The PDK used here is ASAP7 with modified .lib files: the timing, capacitance and power values were changed, while the .lef, .gds and wire RC files are unchanged. All results below are for the modified .lib, and differ from what the original PDK gives.

[src/rtl/multicycle_ctrl.sv]
// Control FSM for the shared multicycle MIPS datapath: decodes the latched opcode,
// drives mux selects and write enables, stalls on mem_ready, and counts retired instructions.
module multicycle_ctrl (
  input  logic        clk,
  input  logic        rst,
  input  logic [5:0]  op,
  input  logic        zero,
  input  logic        mem_ready,
  output logic        iord,
  output logic        irwrite,
  output logic        memwrite,
  output logic        regwrite,
  output logic        regdst,
  output logic        memtoreg,
  output logic        alusrca,
  output logic [1:0]  alusrcb,
  output logic [1:0]  aluop,
  output logic [1:0]  pcsrc,
  output logic        pcen,
  output logic        illegal,
  output logic [3:0]  state,
  output logic [31:0] retired
);

  typedef enum logic [3:0] {
    FETCH   = 4'd0,  DECODE  = 4'd1,  MEMADR = 4'd2,  MEMRD  = 4'd3,
    MEMWB   = 4'd4,  MEMWR   = 4'd5,  RTYPEEX = 4'd6, RTYPEWB = 4'd7,
    BEQEX   = 4'd8,  ADDIEX  = 4'd9,  ADDIWB = 4'd10, JEX    = 4'd11
  } state_t;

  localparam logic [5:0] OP_LW = 6'b100011, OP_SW = 6'b101011, OP_R = 6'b000000,
                         OP_BEQ = 6'b000100, OP_ADDI = 6'b001000, OP_J = 6'b000010;

  state_t st, nst, dst;
  logic   retire, pcwrite, branch;

  always_ff @(posedge clk) begin
    if (rst) begin
      st      <= FETCH;
      retired <= 32'd0;
    end else begin
      st <= nst;
      if (retire) retired <= retired + 32'd1;
    end
  end

  always_comb begin
    nst    = FETCH;
    retire = 1'b0;
    case (st)
      FETCH:   nst = mem_ready ? DECODE : FETCH;
      DECODE:
        case (op)
          OP_LW, OP_SW: nst = MEMADR;
          OP_R:         nst = RTYPEEX;
          OP_BEQ:       nst = BEQEX;
          OP_ADDI:      nst = ADDIEX;
          OP_J:         nst = JEX;
          default:      nst = FETCH;
        endcase
      MEMADR:  nst = (op == OP_SW) ? MEMWR : MEMRD;
      MEMRD:   nst = mem_ready ? MEMWB : MEMRD;
      MEMWB:   begin nst = FETCH; retire = 1'b1; end
      MEMWR:   begin nst = mem_ready ? FETCH : MEMWR; retire = mem_ready; end
      RTYPEEX: nst = RTYPEWB;
      RTYPEWB: begin nst = FETCH; retire = 1'b1; end
      BEQEX:   begin nst = FETCH; retire = 1'b1; end
      ADDIEX:  nst = ADDIWB;
      ADDIWB:  begin nst = FETCH; retire = 1'b1; end
      JEX:     begin nst = FETCH; retire = 1'b1; end
      default: nst = FETCH;
    endcase
  end

  // While in reset the outputs decode as FETCH with every enable masked off.
  always_comb begin
    dst      = rst ? FETCH : st;
    iord     = 1'b0;
    irwrite  = 1'b0;
    memwrite = 1'b0;
    regwrite = 1'b0;
    regdst   = 1'b0;
    memtoreg = 1'b0;
    alusrca  = 1'b0;
    alusrcb  = 2'b00;
    aluop    = 2'b00;
    pcsrc    = 2'b00;
    pcwrite  = 1'b0;
    branch   = 1'b0;
    illegal  = 1'b0;
    case (dst)
      FETCH: begin
        alusrcb = 2'b01;
        irwrite = mem_ready & ~rst;
        pcwrite = mem_ready & ~rst;
      end
      DECODE: begin
        alusrcb = 2'b11;
        illegal = !(op inside {OP_LW, OP_SW, OP_R, OP_BEQ, OP_ADDI, OP_J});
      end
      MEMADR:  begin alusrca = 1'b1; alusrcb = 2'b10; end
      MEMRD:   iord = 1'b1;
      MEMWB:   begin memtoreg = 1'b1; regwrite = 1'b1; end
      MEMWR:   begin iord = 1'b1; memwrite = 1'b1; end
      RTYPEEX: begin alusrca = 1'b1; aluop = 2'b10; end
      RTYPEWB: begin regdst = 1'b1; regwrite = 1'b1; end
      BEQEX:   begin alusrca = 1'b1; aluop = 2'b01; pcsrc = 2'b01; branch = 1'b1; end
      ADDIEX:  begin alusrca = 1'b1; alusrcb = 2'b10; end
      ADDIWB:  regwrite = 1'b1;
      JEX:     begin pcsrc = 2'b10; pcwrite = 1'b1; end
      default: ;
    endcase
  end

  assign pcen  = pcwrite | (branch & zero);
  assign state = st;

endmodule

[config.mk]
export PLATFORM = asap7
export DESIGN_NAME = multicycle_ctrl
export DESIGN_NICKNAME = d
export VERILOG_FILES = /design/src/rtl/multicycle_ctrl.sv
export SDC_FILE = /design/constraint.sdc
export NUM_CORES = 1
export LEC_CHECK = 0
export BUFFER_PORTS_ARGS = -buffer_cell BUFx2_ASAP7_75t_R
export CORE_AREA = 1.5 1.5 10.1 10.3
export CORNER = WC
export CTS_CLUSTER_DIAMETER = 50
export DETAILED_ROUTE_END_ITERATION = 7
export DIE_AREA = 0 0 11.6 11.8
export HOLD_SLACK_MARGIN = 3.0
export PLACE_DENSITY = 0.84
export SYNTH_ARGS = -nofsm -noshare
export SYNTH_HDL_FRONTEND = slang
export SYNTH_SLANG_ARGS = --single-unit
export WC_NLDM_LIB_FILES = /design/modified/asap7sc7p5t_AO_RVT_SS_nldm_211120.lib /design/modified/asap7sc7p5t_INVBUF_RVT_SS_nldm_220122.lib /design/modified/asap7sc7p5t_OA_RVT_SS_nldm_211120.lib /design/modified/asap7sc7p5t_SIMPLE_RVT_SS_nldm_211120.lib /design/modified/asap7sc7p5t_SEQ_RVT_SS_nldm_220123.lib
[constraint.sdc]
# times in ps, capacitances in fF
create_clock -name clk -period 420 [get_ports clk]
set_input_delay 21 -clock clk [delete_from_list [all_inputs] [get_ports clk]]
set_output_delay 21 -clock clk [all_outputs]
set_load 1 [all_outputs]
[asap7_excerpts/config.mk]
# Some lines of asap7/config.mk
# A value set with ?= is a default, which the design's own settings replace.
export DONT_USE_CELLS          = *x1p*_ASAP7* *xp*_ASAP7*
export DONT_USE_CELLS          += SDF* ICG*
export IO_PLACER_H             ?= M4
export IO_PLACER_V             ?= M5
export PLACE_DENSITY ?= 0.60
export MIN_ROUTING_LAYER       ?= M2
export MIN_CLK_ROUTING_LAYER   ?= M4
export MAX_ROUTING_LAYER       ?= M7
[asap7_excerpts/tech.lef]
# Some lines of asap7/lef/asap7_tech_1x_201209.lef
LAYER M1
  TYPE ROUTING ;
  DIRECTION VERTICAL ;
  PITCH 0.036 ;
  WIDTH 0.018 ;
END M1
LAYER M2
  TYPE ROUTING ;
  DIRECTION HORIZONTAL ;
  WIDTH 0.018 ;
  PITCH 0.045 0.036 ;
END M2
LAYER M3
  TYPE ROUTING ;
  DIRECTION VERTICAL ;
  PITCH 0.036 ;
  WIDTH 0.018 ;
END M3
LAYER M4
  TYPE ROUTING ;
  DIRECTION HORIZONTAL ;
  PITCH 0.048 ;
  WIDTH 0.024 ;
END M4
LAYER M5
  TYPE ROUTING ;
  DIRECTION VERTICAL ;
  PITCH 0.048 ;
  WIDTH 0.024 ;
END M5
LAYER M6
  TYPE ROUTING ;
  DIRECTION HORIZONTAL ;
  PITCH 0.064 ;
  WIDTH 0.032 ;
END M6
LAYER M7
  TYPE ROUTING ;
  DIRECTION VERTICAL ;
  PITCH 0.064 ;
  WIDTH 0.032 ;
  TYPE ROUTING ;
  DIRECTION VERTICAL ;
END M7
# Some lines of asap7/lef/asap7sc7p5t_28_R_1x_220121a.lef
SITE asap7sc7p5t
  CLASS CORE ;
  SIZE 0.054 BY 0.270 ;
END asap7sc7p5t
[asap7_excerpts/setRC.tcl]
# Some lines of asap7/setRC.tcl
# Resistance in kohm and capacitance in fF, per um of wire. Final timing uses extracted values instead.
set_layer_rc -layer M2 -resistance 4.62311E-02 -capacitance 1.84542E-01
set_layer_rc -layer M3 -resistance 3.63251E-02 -capacitance 1.53955E-01
set_layer_rc -layer M4 -resistance 2.03083E-02 -capacitance 1.89434E-01
set_layer_rc -layer M5 -resistance 1.93005E-02 -capacitance 1.71593E-01
set_layer_rc -layer M6 -resistance 1.18619E-02 -capacitance 1.76146E-01
set_layer_rc -layer M7 -resistance 1.25311E-02 -capacitance 1.47030E-01
set_wire_rc -signal -resistance 3.23151E-02 -capacitance 1.73323E-01
set_wire_rc -clock -resistance 5.13971E-02 -capacitance 1.44549E-01
[asap7_excerpts/modified/cells.lib]
/* Modified .lib (not the original ASAP7 values) */
/* Excerpt of the modified library that the flow read. It holds, for a selection of cell families,
   the type with the most instances after synthesis. Some cells of the worst setup path after
   synthesis are included. Some of that path's arcs have their delay table, with only the index
   points near the path's slews and loads. Of an arc's conditions, only those that set its delay on
   the path are kept. The other tables are samples, cut to their first index points. All files have
   the units and conditions of the first. Everything else is left out. */
/* /design/modified/asap7sc7p5t_AO_RVT_SS_nldm_211120.lib (modified) */
library (asap7sc7p5t_AO_RVT_SS_nldm_211120) {
  delay_model : table_lookup;
  capacitive_load_unit (1,ff);
  leakage_power_unit : "1pW";
  time_unit : "1ps";
  voltage_unit : "1V";
  input_threshold_pct_fall : 50;
  input_threshold_pct_rise : 50;
  nom_voltage : 0.63;
  output_threshold_pct_fall : 50;
  output_threshold_pct_rise : 50;
  slew_lower_threshold_pct_fall : 10;
  slew_lower_threshold_pct_rise : 10;
  slew_upper_threshold_pct_fall : 90;
  slew_upper_threshold_pct_rise : 90;
  lu_table_template (delay_template_7x7_x1) {
    variable_1 : input_net_transition;
    variable_2 : total_output_net_capacitance;
  }
  cell (AO21x1_ASAP7_75t_R) {
    area : 0.08748;
    leakage_power () {
      value : 813.741;
    }
    pin (Y) {
      direction : output;
      function : "(A1 * A2) + (B)";
      max_capacitance : 46.08;
    }
    pin (A1) {
      direction : input;
      capacitance : 0.43733;
    }
    pin (A2) {
      direction : input;
      capacitance : 0.449014;
    }
    pin (B) {
      direction : input;
      capacitance : 0.44977;
    }
  }
  cell (AOI22x1_ASAP7_75t_R) {
    area : 0.1458;
    pin (Y) {
      direction : output;
      function : "(!A1 * !B1) + (!A1 * !B2) + (!A2 * !B1) + (!A2 * !B2)";
      max_capacitance : 46.08;
      timing () {
        related_pin : "B2";
        timing_sense : negative_unate;
        timing_type : combinational;
        when : "(!A1 * A2 * B1)";
        cell_rise (delay_template_7x7_x1) {
          index_1 ("10, 20, 40");
          index_2 ("1.44, 2.88, 5.76, 11.52");
          values ( \
            "23.0403, 32.0342, 49.8303, 85.237", \
            "25.4567, 34.5098, 52.3472, 87.7775", \
            "30.0875, 39.2713, 57.2183, 92.7365" \
          );
        }
      }
    }
    pin (A1) {
      direction : input;
      capacitance : 0.839508;
    }
    pin (A2) {
      direction : input;
      capacitance : 0.953777;
    }
    pin (B1) {
      direction : input;
      capacitance : 0.765959;
    }
    pin (B2) {
      direction : input;
      capacitance : 0.882598;
    }
  }
}
/* /design/modified/asap7sc7p5t_INVBUF_RVT_SS_nldm_220122.lib (modified) */
library (asap7sc7p5t_INVBUF_RVT_SS_nldm_211120) {
  lu_table_template (delay_template_7x7_x1) {
    variable_1 : input_net_transition;
    variable_2 : total_output_net_capacitance;
  }
  power_lut_template (power_template_7x7_x1) {
    variable_1 : input_transition_time;
    variable_2 : total_output_net_capacitance;
  }
  cell (BUFx2_ASAP7_75t_R) {
    area : 0.0729;
    leakage_power () {
      value : 980.668;
    }
    pin (Y) {
      direction : output;
      function : "A";
      max_capacitance : 92.16;
      timing () {
        related_pin : "A";
        timing_sense : positive_unate;
        timing_type : combinational;
        cell_rise (delay_template_7x7_x1) {
          index_1 ("5, 10, 20");
          index_2 ("1.44, 2.88, 5.76");
          values ( \
            "14.4002, 17.5258, 23.2256", \
            "15.5195, 18.6591, 24.3002", \
            "17.6392, 20.7505, 26.4555" \
          );
        }
      }
      internal_power () {
        related_pin : "A";
        rise_power (power_template_7x7_x1) {
          index_1 ("5, 10");
          index_2 ("1.44, 2.88");
          values ( \
            "0.242373, 0.253413", \
            "0.239023, 0.249692" \
          );
        }
      }
    }
    pin (A) {
      direction : input;
      capacitance : 0.45585;
    }
  }
  cell (INVx1_ASAP7_75t_R) {
    area : 0.04374;
    leakage_power () {
      value : 374.794;
    }
    pin (Y) {
      direction : output;
      function : "!A";
      max_capacitance : 46.08;
    }
    pin (A) {
      direction : input;
      capacitance : 0.422499;
    }
  }
  cell (INVx3_ASAP7_75t_R) {
    area : 0.0729;
    pin (Y) {
      direction : output;
      function : "!A";
      max_capacitance : 92.16;
      timing () {
        related_pin : "A";
        timing_sense : negative_unate;
        timing_type : combinational;
        cell_fall (delay_template_7x7_x1) {
          index_1 ("40, 80");
          index_2 ("2.88, 5.76");
          values ( \
            "16.9802, 22.8159", \
            "22.8733, 31.3319" \
          );
        }
      }
    }
    pin (A) {
      direction : input;
      capacitance : 1.19878;
    }
  }
}
/* /design/modified/asap7sc7p5t_OA_RVT_SS_nldm_211120.lib (modified) */
library (asap7sc7p5t_OA_RVT_SS_nldm_211120) {
  lu_table_template (delay_template_7x7_x1) {
    variable_1 : input_net_transition;
    variable_2 : total_output_net_capacitance;
  }
  cell (OA21x2_ASAP7_75t_R) {
    area : 0.10206;
    leakage_power () {
      value : 1347.67;
    }
    pin (Y) {
      direction : output;
      function : "(A1 * B) + (A2 * B)";
      max_capacitance : 92.16;
    }
    pin (A1) {
      direction : input;
      capacitance : 0.410404;
    }
    pin (A2) {
      direction : input;
      capacitance : 0.434339;
    }
    pin (B) {
      direction : input;
      capacitance : 0.425286;
    }
  }
  cell (OA31x2_ASAP7_75t_R) {
    area : 0.2187;
    pin (Y) {
      direction : output;
      function : "(A1 * B1) + (A2 * B1) + (A3 * B1)";
      max_capacitance : 92.16;
      timing () {
        related_pin : "A1";
        timing_sense : positive_unate;
        timing_type : combinational;
        cell_rise (delay_template_7x7_x1) {
          index_1 ("10, 20, 40, 80");
          index_2 ("1.44, 2.88");
          values ( \
            "41.4176, 47.8353", \
            "44.5231, 50.9511", \
            "51.5687, 57.9387", \
            "64.2706, 70.7248" \
          );
        }
      }
    }
    pin (A1) {
      direction : input;
      capacitance : 0.65692;
    }
    pin (A2) {
      direction : input;
      capacitance : 0.660327;
    }
    pin (A3) {
      direction : input;
      capacitance : 0.803272;
    }
    pin (B1) {
      direction : input;
      capacitance : 0.372926;
    }
  }
}
/* /design/modified/asap7sc7p5t_SIMPLE_RVT_SS_nldm_211120.lib (modified) */
library (asap7sc7p5t_SIMPLE_RVT_SS_nldm_211120) {
  lu_table_template (delay_template_7x7_x1) {
    variable_1 : input_net_transition;
    variable_2 : total_output_net_capacitance;
  }
  power_lut_template (power_template_7x7_x1) {
    variable_1 : input_transition_time;
    variable_2 : total_output_net_capacitance;
  }
  cell (AND3x1_ASAP7_75t_R) {
    area : 0.08748;
    leakage_power () {
      value : 1357.02;
    }
    pin (Y) {
      direction : output;
      function : "(A * B * C)";
      max_capacitance : 46.08;
      timing () {
        related_pin : "A";
        timing_sense : positive_unate;
        timing_type : combinational;
        cell_rise (delay_template_7x7_x1) {
          index_1 ("5, 10, 20");
          index_2 ("0.72, 1.44");
          values ( \
            "19.4178, 22.9502", \
            "20.1508, 23.6623", \
            "21.8309, 25.3528" \
          );
        }
      }
    }
    pin (A) {
      direction : input;
      capacitance : 0.416988;
    }
    pin (B) {
      direction : input;
      capacitance : 0.388461;
    }
    pin (C) {
      direction : input;
      capacitance : 0.387861;
    }
  }
  cell (NAND2x1_ASAP7_75t_R) {
    area : 0.08748;
    leakage_power () {
      value : 744.527;
    }
    pin (Y) {
      direction : output;
      function : "(!A) + (!B)";
      max_capacitance : 46.08;
      timing () {
        related_pin : "A";
        timing_sense : negative_unate;
        timing_type : combinational;
        cell_rise (delay_template_7x7_x1) {
          index_1 ("5, 10, 20");
          index_2 ("0.72, 1.44");
          values ( \
            "14.9452, 19.6842", \
            "16.5869, 21.3665", \
            "20.119, 24.8696" \
          );
        }
      }
    }
    pin (A) {
      direction : input;
      capacitance : 0.869405;
    }
    pin (B) {
      direction : input;
      capacitance : 0.868977;
    }
  }
  cell (NOR2x1_ASAP7_75t_R) {
    area : 0.08748;
    leakage_power () {
      value : 987.347;
    }
    pin (Y) {
      direction : output;
      function : "(!A * !B)";
      max_capacitance : 46.08;
      timing () {
        related_pin : "A";
        timing_sense : negative_unate;
        timing_type : combinational;
        cell_rise (delay_template_7x7_x1) {
          index_1 ("5, 10, 20");
          index_2 ("0.72, 1.44");
          values ( \
            "12.6897, 16.9213", \
            "14.1749, 18.4379", \
            "16.746, 21.0408" \
          );
        }
      }
    }
    pin (A) {
      direction : input;
      capacitance : 0.761566;
    }
    pin (B) {
      direction : input;
      capacitance : 0.77408;
    }
  }
  cell (OR3x1_ASAP7_75t_R) {
    area : 0.08748;
    leakage_power () {
      value : 672.974;
    }
    pin (Y) {
      direction : output;
      function : "(A) + (B) + (C)";
      max_capacitance : 46.08;
      timing () {
        related_pin : "A";
        timing_sense : positive_unate;
        timing_type : combinational;
        cell_rise (delay_template_7x7_x1) {
          index_1 ("5, 10, 20");
          index_2 ("0.72, 1.44, 2.88");
          values ( \
            "14.2456, 17.8545, 24.7699", \
            "15.537, 19.1637, 26.1117", \
            "18.1125, 21.72, 28.589" \
          );
        }
      }
      internal_power () {
        related_pin : "C";
        rise_power (power_template_7x7_x1) {
          index_1 ("5, 10, 20");
          index_2 ("0.72, 1.44");
          values ( \
            "0.137022, 0.141936", \
            "0.134283, 0.139199", \
            "0.127566, 0.131704" \
          );
        }
      }
    }
    pin (A) {
      direction : input;
      capacitance : 0.527212;
    }
    pin (B) {
      direction : input;
      capacitance : 0.490467;
    }
    pin (C) {
      direction : input;
      capacitance : 0.490967;
    }
  }
  cell (XNOR2x2_ASAP7_75t_R) {
    area : 0.16038;
    leakage_power () {
      value : 2230.37;
    }
    pin (Y) {
      direction : output;
      function : "(A * B) + (!A * !B)";
      max_capacitance : 92.16;
      timing () {
        related_pin : "A";
        timing_sense : positive_unate;
        timing_type : combinational;
        when : "B";
        cell_rise (delay_template_7x7_x1) {
          index_1 ("5, 10");
          index_2 ("1.44, 2.88, 5.76");
          values ( \
            "23.8472, 28.2482, 35.8523", \
            "24.8368, 29.2394, 36.8443" \
          );
        }
      }
    }
    pin (A) {
      direction : input;
      capacitance : 0.676643;
    }
    pin (B) {
      direction : input;
      capacitance : 0.644093;
    }
  }
}
/* /design/modified/asap7sc7p5t_SEQ_RVT_SS_nldm_220123.lib (modified) */
library (asap7sc7p5t_SEQ_RVT_SS_nldm_220123) {
  lu_table_template (delay_template_7x7) {
    variable_1 : input_net_transition;
    variable_2 : total_output_net_capacitance;
  }
  power_lut_template (passive_power_template_7x1) {
    variable_1 : input_transition_time;
  }
  cell (DFFHQNx1_ASAP7_75t_R) {
    area : 0.2916;
    leakage_power () {
      value : 3368.62;
    }
    pin (QN) {
      direction : output;
      function : "IQN";
      max_capacitance : 46.08;
      timing () {
        related_pin : "CLK";
        timing_sense : non_unate;
        timing_type : rising_edge;
        cell_rise (delay_template_7x7) {
          index_1 ("5, 10, 20");
          index_2 ("1.44, 2.88, 5.76");
          values ( \
            "41.3287, 48.0853, 59.4853", \
            "42.3017, 49.0614, 60.4595", \
            "44.2864, 51.0436, 62.4461" \
          );
        }
      }
    }
    pin (CLK) {
      direction : input;
      capacitance : 0.375176;
      internal_power () {
        when : "(!D * !QN)";
        fall_power (passive_power_template_7x1) {
          index_1 ("5, 10, 20");
          values ( \
            "0.514484, 0.512087, 0.507416" \
          );
        }
      }
    }
    pin (D) {
      direction : input;
      capacitance : 0.44077;
    }
    ff (IQN,IQNN) {
      clocked_on : "CLK";
      next_state : "!D";
    }
  }
}
# results with the modified .lib
Cells and area after synthesis, for the excerpt's cell types --
Cells by type:
- BUFx2 | count 48, area 3.499 um^2
- INVx1 | count 47, area 2.056 um^2
- DFFHQNx1 | count 36, area 10.498 um^2
- OR3x1 | count 27, area 2.362 um^2
- NOR2x1 | count 25, area 2.187 um^2
- AO21x1 | count 22, area 1.925 um^2
- AND3x1 | count 17, area 1.487 um^2
- OA21x2 | count 16, area 1.633 um^2
- OA31x2 | count 10, area 2.187 um^2
- XNOR2x2 | count 3, area 0.481 um^2
- NAND2x1 | count 2, area 0.175 um^2
- AOI22x1 | count 1, area 0.146 um^2
- INVx3 | count 1, area 0.073 um^2
- types not in the excerpt (18) | count 105, area 11.956 um^2
- all cells | count 360, area 40.664 um^2

Cell delays on the worst setup path before layout --
OpenSTA, ideal clock, no wires.
Start of the path: path kind flip-flop to flip-flop, clock arrival at the launching flip-flop 0.0 ps
Arcs:
- DFFHQNx1 | arc CLK->QN, transitions rise->rise, input slew 0.0 ps, output load 4.41 fF, arc delay 53.2 ps
- INVx3 | arc A->Y, transitions rise->fall, input slew 42.8 ps, output load 3.48 fF, arc delay 18.6 ps
- OA211x2 | arc B->Y, transitions fall->fall, input slew 19.1 ps, output load 1.20 fF, arc delay 56.8 ps
- AOI22x1 | arc B2->Y, transitions fall->rise, input slew 23.5 ps, output load 4.88 fF, arc delay 47.7 ps
- BUFx3 | arc A->Y, transitions rise->rise, input slew 81.0 ps, output load 5.72 fF, arc delay 32.1 ps
- OA31x2 | arc A1->Y, transitions rise->rise, input slew 20.6 ps, output load 0.41 fF, arc delay 40.1 ps
- OA21x2 | arc A1->Y, transitions rise->rise, input slew 14.6 ps, output load 0.46 fF, arc delay 29.6 ps
- BUFx2 | arc A->Y, transitions rise->rise, input slew 12.7 ps, output load 0.44 fF, arc delay 13.9 ps
End of the path: arrival 292.1 ps, required time 405.8 ps, slack 113.7 ps

# results with the modified .lib
==> results.yml <==
run_status:
  status: "finished clean"
routing:
  vias_per_cell: 7.12
  post_drt_wl_per_cell_um: 1.82
  postRouteAntennaNets: 0
  dr.pass1.iters: 4
  drc: 0
  dr_total_vias: 3154
  dr.first_iter.drc_count: 120
  totalWireLength_um: 806
critical_path:
  critPathArrivalTime_ps: 360
  required_ps: 451
  start_kind: "register"
  worstPathMaxFanout: 35
  reg2regPathDepth: 6
  worstSetupPathType: "register to register"
  reg2reg_slack_ps: 91
  startpoint: "state[1]$_SDFF_PP0_"
  end_kind: "register"
  rr_startpoint: "state[1]$_SDFF_PP0_"
  r2r-end: "retired[18]$_SDFFE_PP0P_"
timing:
  slew_headroom: 0.595
  finalSetupTns_ps: 0
  period_share: 0.784
  hold_viol: 0
  slew_viol_final: 0
  skew_ps: 4.35
  worst_pin_slew_ps: 130
  fin_ws_ps: 90.8
  timing.final.crit_period_ps: 329
  max_clock_freq_mhz: 3040
  rsz0062_at_grt: "no"
  hold_ws_ps: 22.1
  setup_viol: 0
grt:
  first_global_vias: 2978
  grt_usage: 0.0711
  grt_max_degree: 36
  grt_pass1_wl_um: 1320
  gr-total-overflow: 0
synth:
  ys_ff_latch: 36
  synth_top_cell_by_area: "DFFHQNx1"
  syn_area_per_cell_um2: 0.113
  ys_types: 31
  synth_nets: 370
  synth_cells: 360
  synth_top_area_frac: 0.258
  synth_warnings: 1
  yosysSeqAreaShare: 0.258
  ys_top_cells_by_area: "DFFHQNx1, BUFx2, OR3x1, NOR2x1, OA31x2"
  syn_area_um2: 40.7
floorplan:
  core_um2: 74.2
  die_y_um: 11.8
  start_util: 0.548
  rows: 32
  io_pins: 61
  die_w_um: 11.6
  floorplan.die_area_um2: 137
min_path:
  min_path_cells: 4
  hp-start: "op[4]"
  min_to: "state[3]$_SDFF_PP0_"
  hold_class: "input pin to register"
clock_tree:
  post-cts-setup-buffers: 0
  cts_root_buffer: "BUFx2"
  cts_max_level: 2
  cts_num_sinks: 36
  cts-resized-gates: 0
  cts_tree: "done"
  clk_latency_ps: 43
  clockBufferDepth: 2
  clk_pin_slew_ps: 30
  cts_hold_buf: 0
  cts_buffers: 5
placed_design:
  port_buffers: 60
  placed_cell_area_um2: 43.2
  gp_congestion: 0.535
  hpwlAfterDp_um: 601
  dp_slack_ps: 95.9
  dp_cells: 435
final_layout:
  fin_area_um2: 43.8
  final-instance-count-excl-fill: 443
  nets: 388
  area_growth_syn_to_layout_pct: 7.64
  drive_gt1_frac: 0.354
  layout_commonest_cell: "BUFx2"
  antenna_cells: 0
  final_cell_mix: "BUFx2, INVx1, DFFHQNx1"
pwr:
  power.density_nw_per_um2: 3560
  peakVddDrop_v: 0.00127
  leakagePower_nw: 389
job:
  maxCapViolCount: 0
==> registers in the layout, summed over array words and instances (netlist names) <==
| name | flops |
|---|---|
| state | 4 |
| retired | 32 |
==> per-layer routing <==
| metal | routed length, um | global-route usage | share of wire | up-vias |
|---|---|---|---|---|
| M1 | - | - | - | 1291 |
| M2 | 289 | 0.141 | 0.36 | 1656 |
| M3 | 409 | 0.155 | 0.51 | 167 |
| M4 | 77 | 0.0275 | 0.096 | 40 |
| M5 | 30 | 0.0203 | 0.037 | 0 |
| M6 | 0 | 0 | 0 | 0 |
| M7 | 0 | 0 | 0 | - |
==> final cells by class <==
cell class / count / area [um^2]
clock inverters: 3 / 0.204
multi-input cells: 222 / 23.9
clock buffers: 5 / 0.365
well taps: 64 / 1.87
inverters: 49 / 2.19
repair buffers: 64 / 4.72
fillers: 432 / 30.4
flip-flops and latches: 36 / 10.5
==> synth_stat cells (all sizes together) <==
master	instances
AND4	8
AND3	17
AND5	16
OA211	4
DFFHQN	36
AO222	1
OR5	11
OAI21	7
OR3	27
OR4	16
XOR2	1
AO32	3
BUF	53
XNOR2	3
NOR2	25
AO21	22
OA21	16
AO221	1
AO31	4
AO22	1
OR2	10
AND2	12
AOI22	1
OA31	10
NAND2	2
INV	49
NOR3	4
==> worst max path at each step <==
stage	endpoint	slack, ps
5_1_grt	retired[18]$_SDFFE_PP0P_	78
3_5_place_dp	retired[19]$_SDFFE_PP0P_	96
6_report	retired[18]$_SDFFE_PP0P_	91
4_1_cts	retired[18]$_SDFFE_PP0P_	94
3_3_place_gp	retired[16]$_SDFFE_PP0P_	101
2_1_floorplan	retired[25]$_SDFFE_PP0P_	114
==> kinds of logic (layout without fill, tap and decap cells) <==
logic type / Yosys count / count (layout) / synth area share
simple gates: 148 / 148 / 0.354
buf+inv: 102 / 121 / 0.153
compound gates: 70 / 70 / 0.219
xor+xnor: 4 / 4 / 0.0158
flops: 36 / 36 / 0.258
==> worst max-delay path, stage by stage, from the launching register on <==
cell,delay (ps)
DFFHQNx1,66
INVx1,45
OR3x1,43
AOI22x1,20
BUFx3,47
OA31x2,60
OA21x2,31
==> power by group <==
| part | leakage (nW) | switching [W] | internal [W] |
|---|---|---|---|
| Clock | 3.95 | 0.0000252 | 0.0000213 |
| Combinational | 289 | 0.00000681 | 0.00000980 |
| Sequential | 96.7 | 0.000000645 | 0.0000915 |
| Total | 389 | 0.0000327 | 0.000123 |
==> metrics by stage <==
step            util  total power (W)
6_report       0.590         0.000156
5_1_grt        0.590         0.000159
4_1_cts        0.590         0.000156
3_5_place_dp   0.582         0.000113
3_3_place_gp   0.582         0.000112
2_1_floorplan      -         0.000109
No activity file was read; power rests on OpenSTA's default activity.
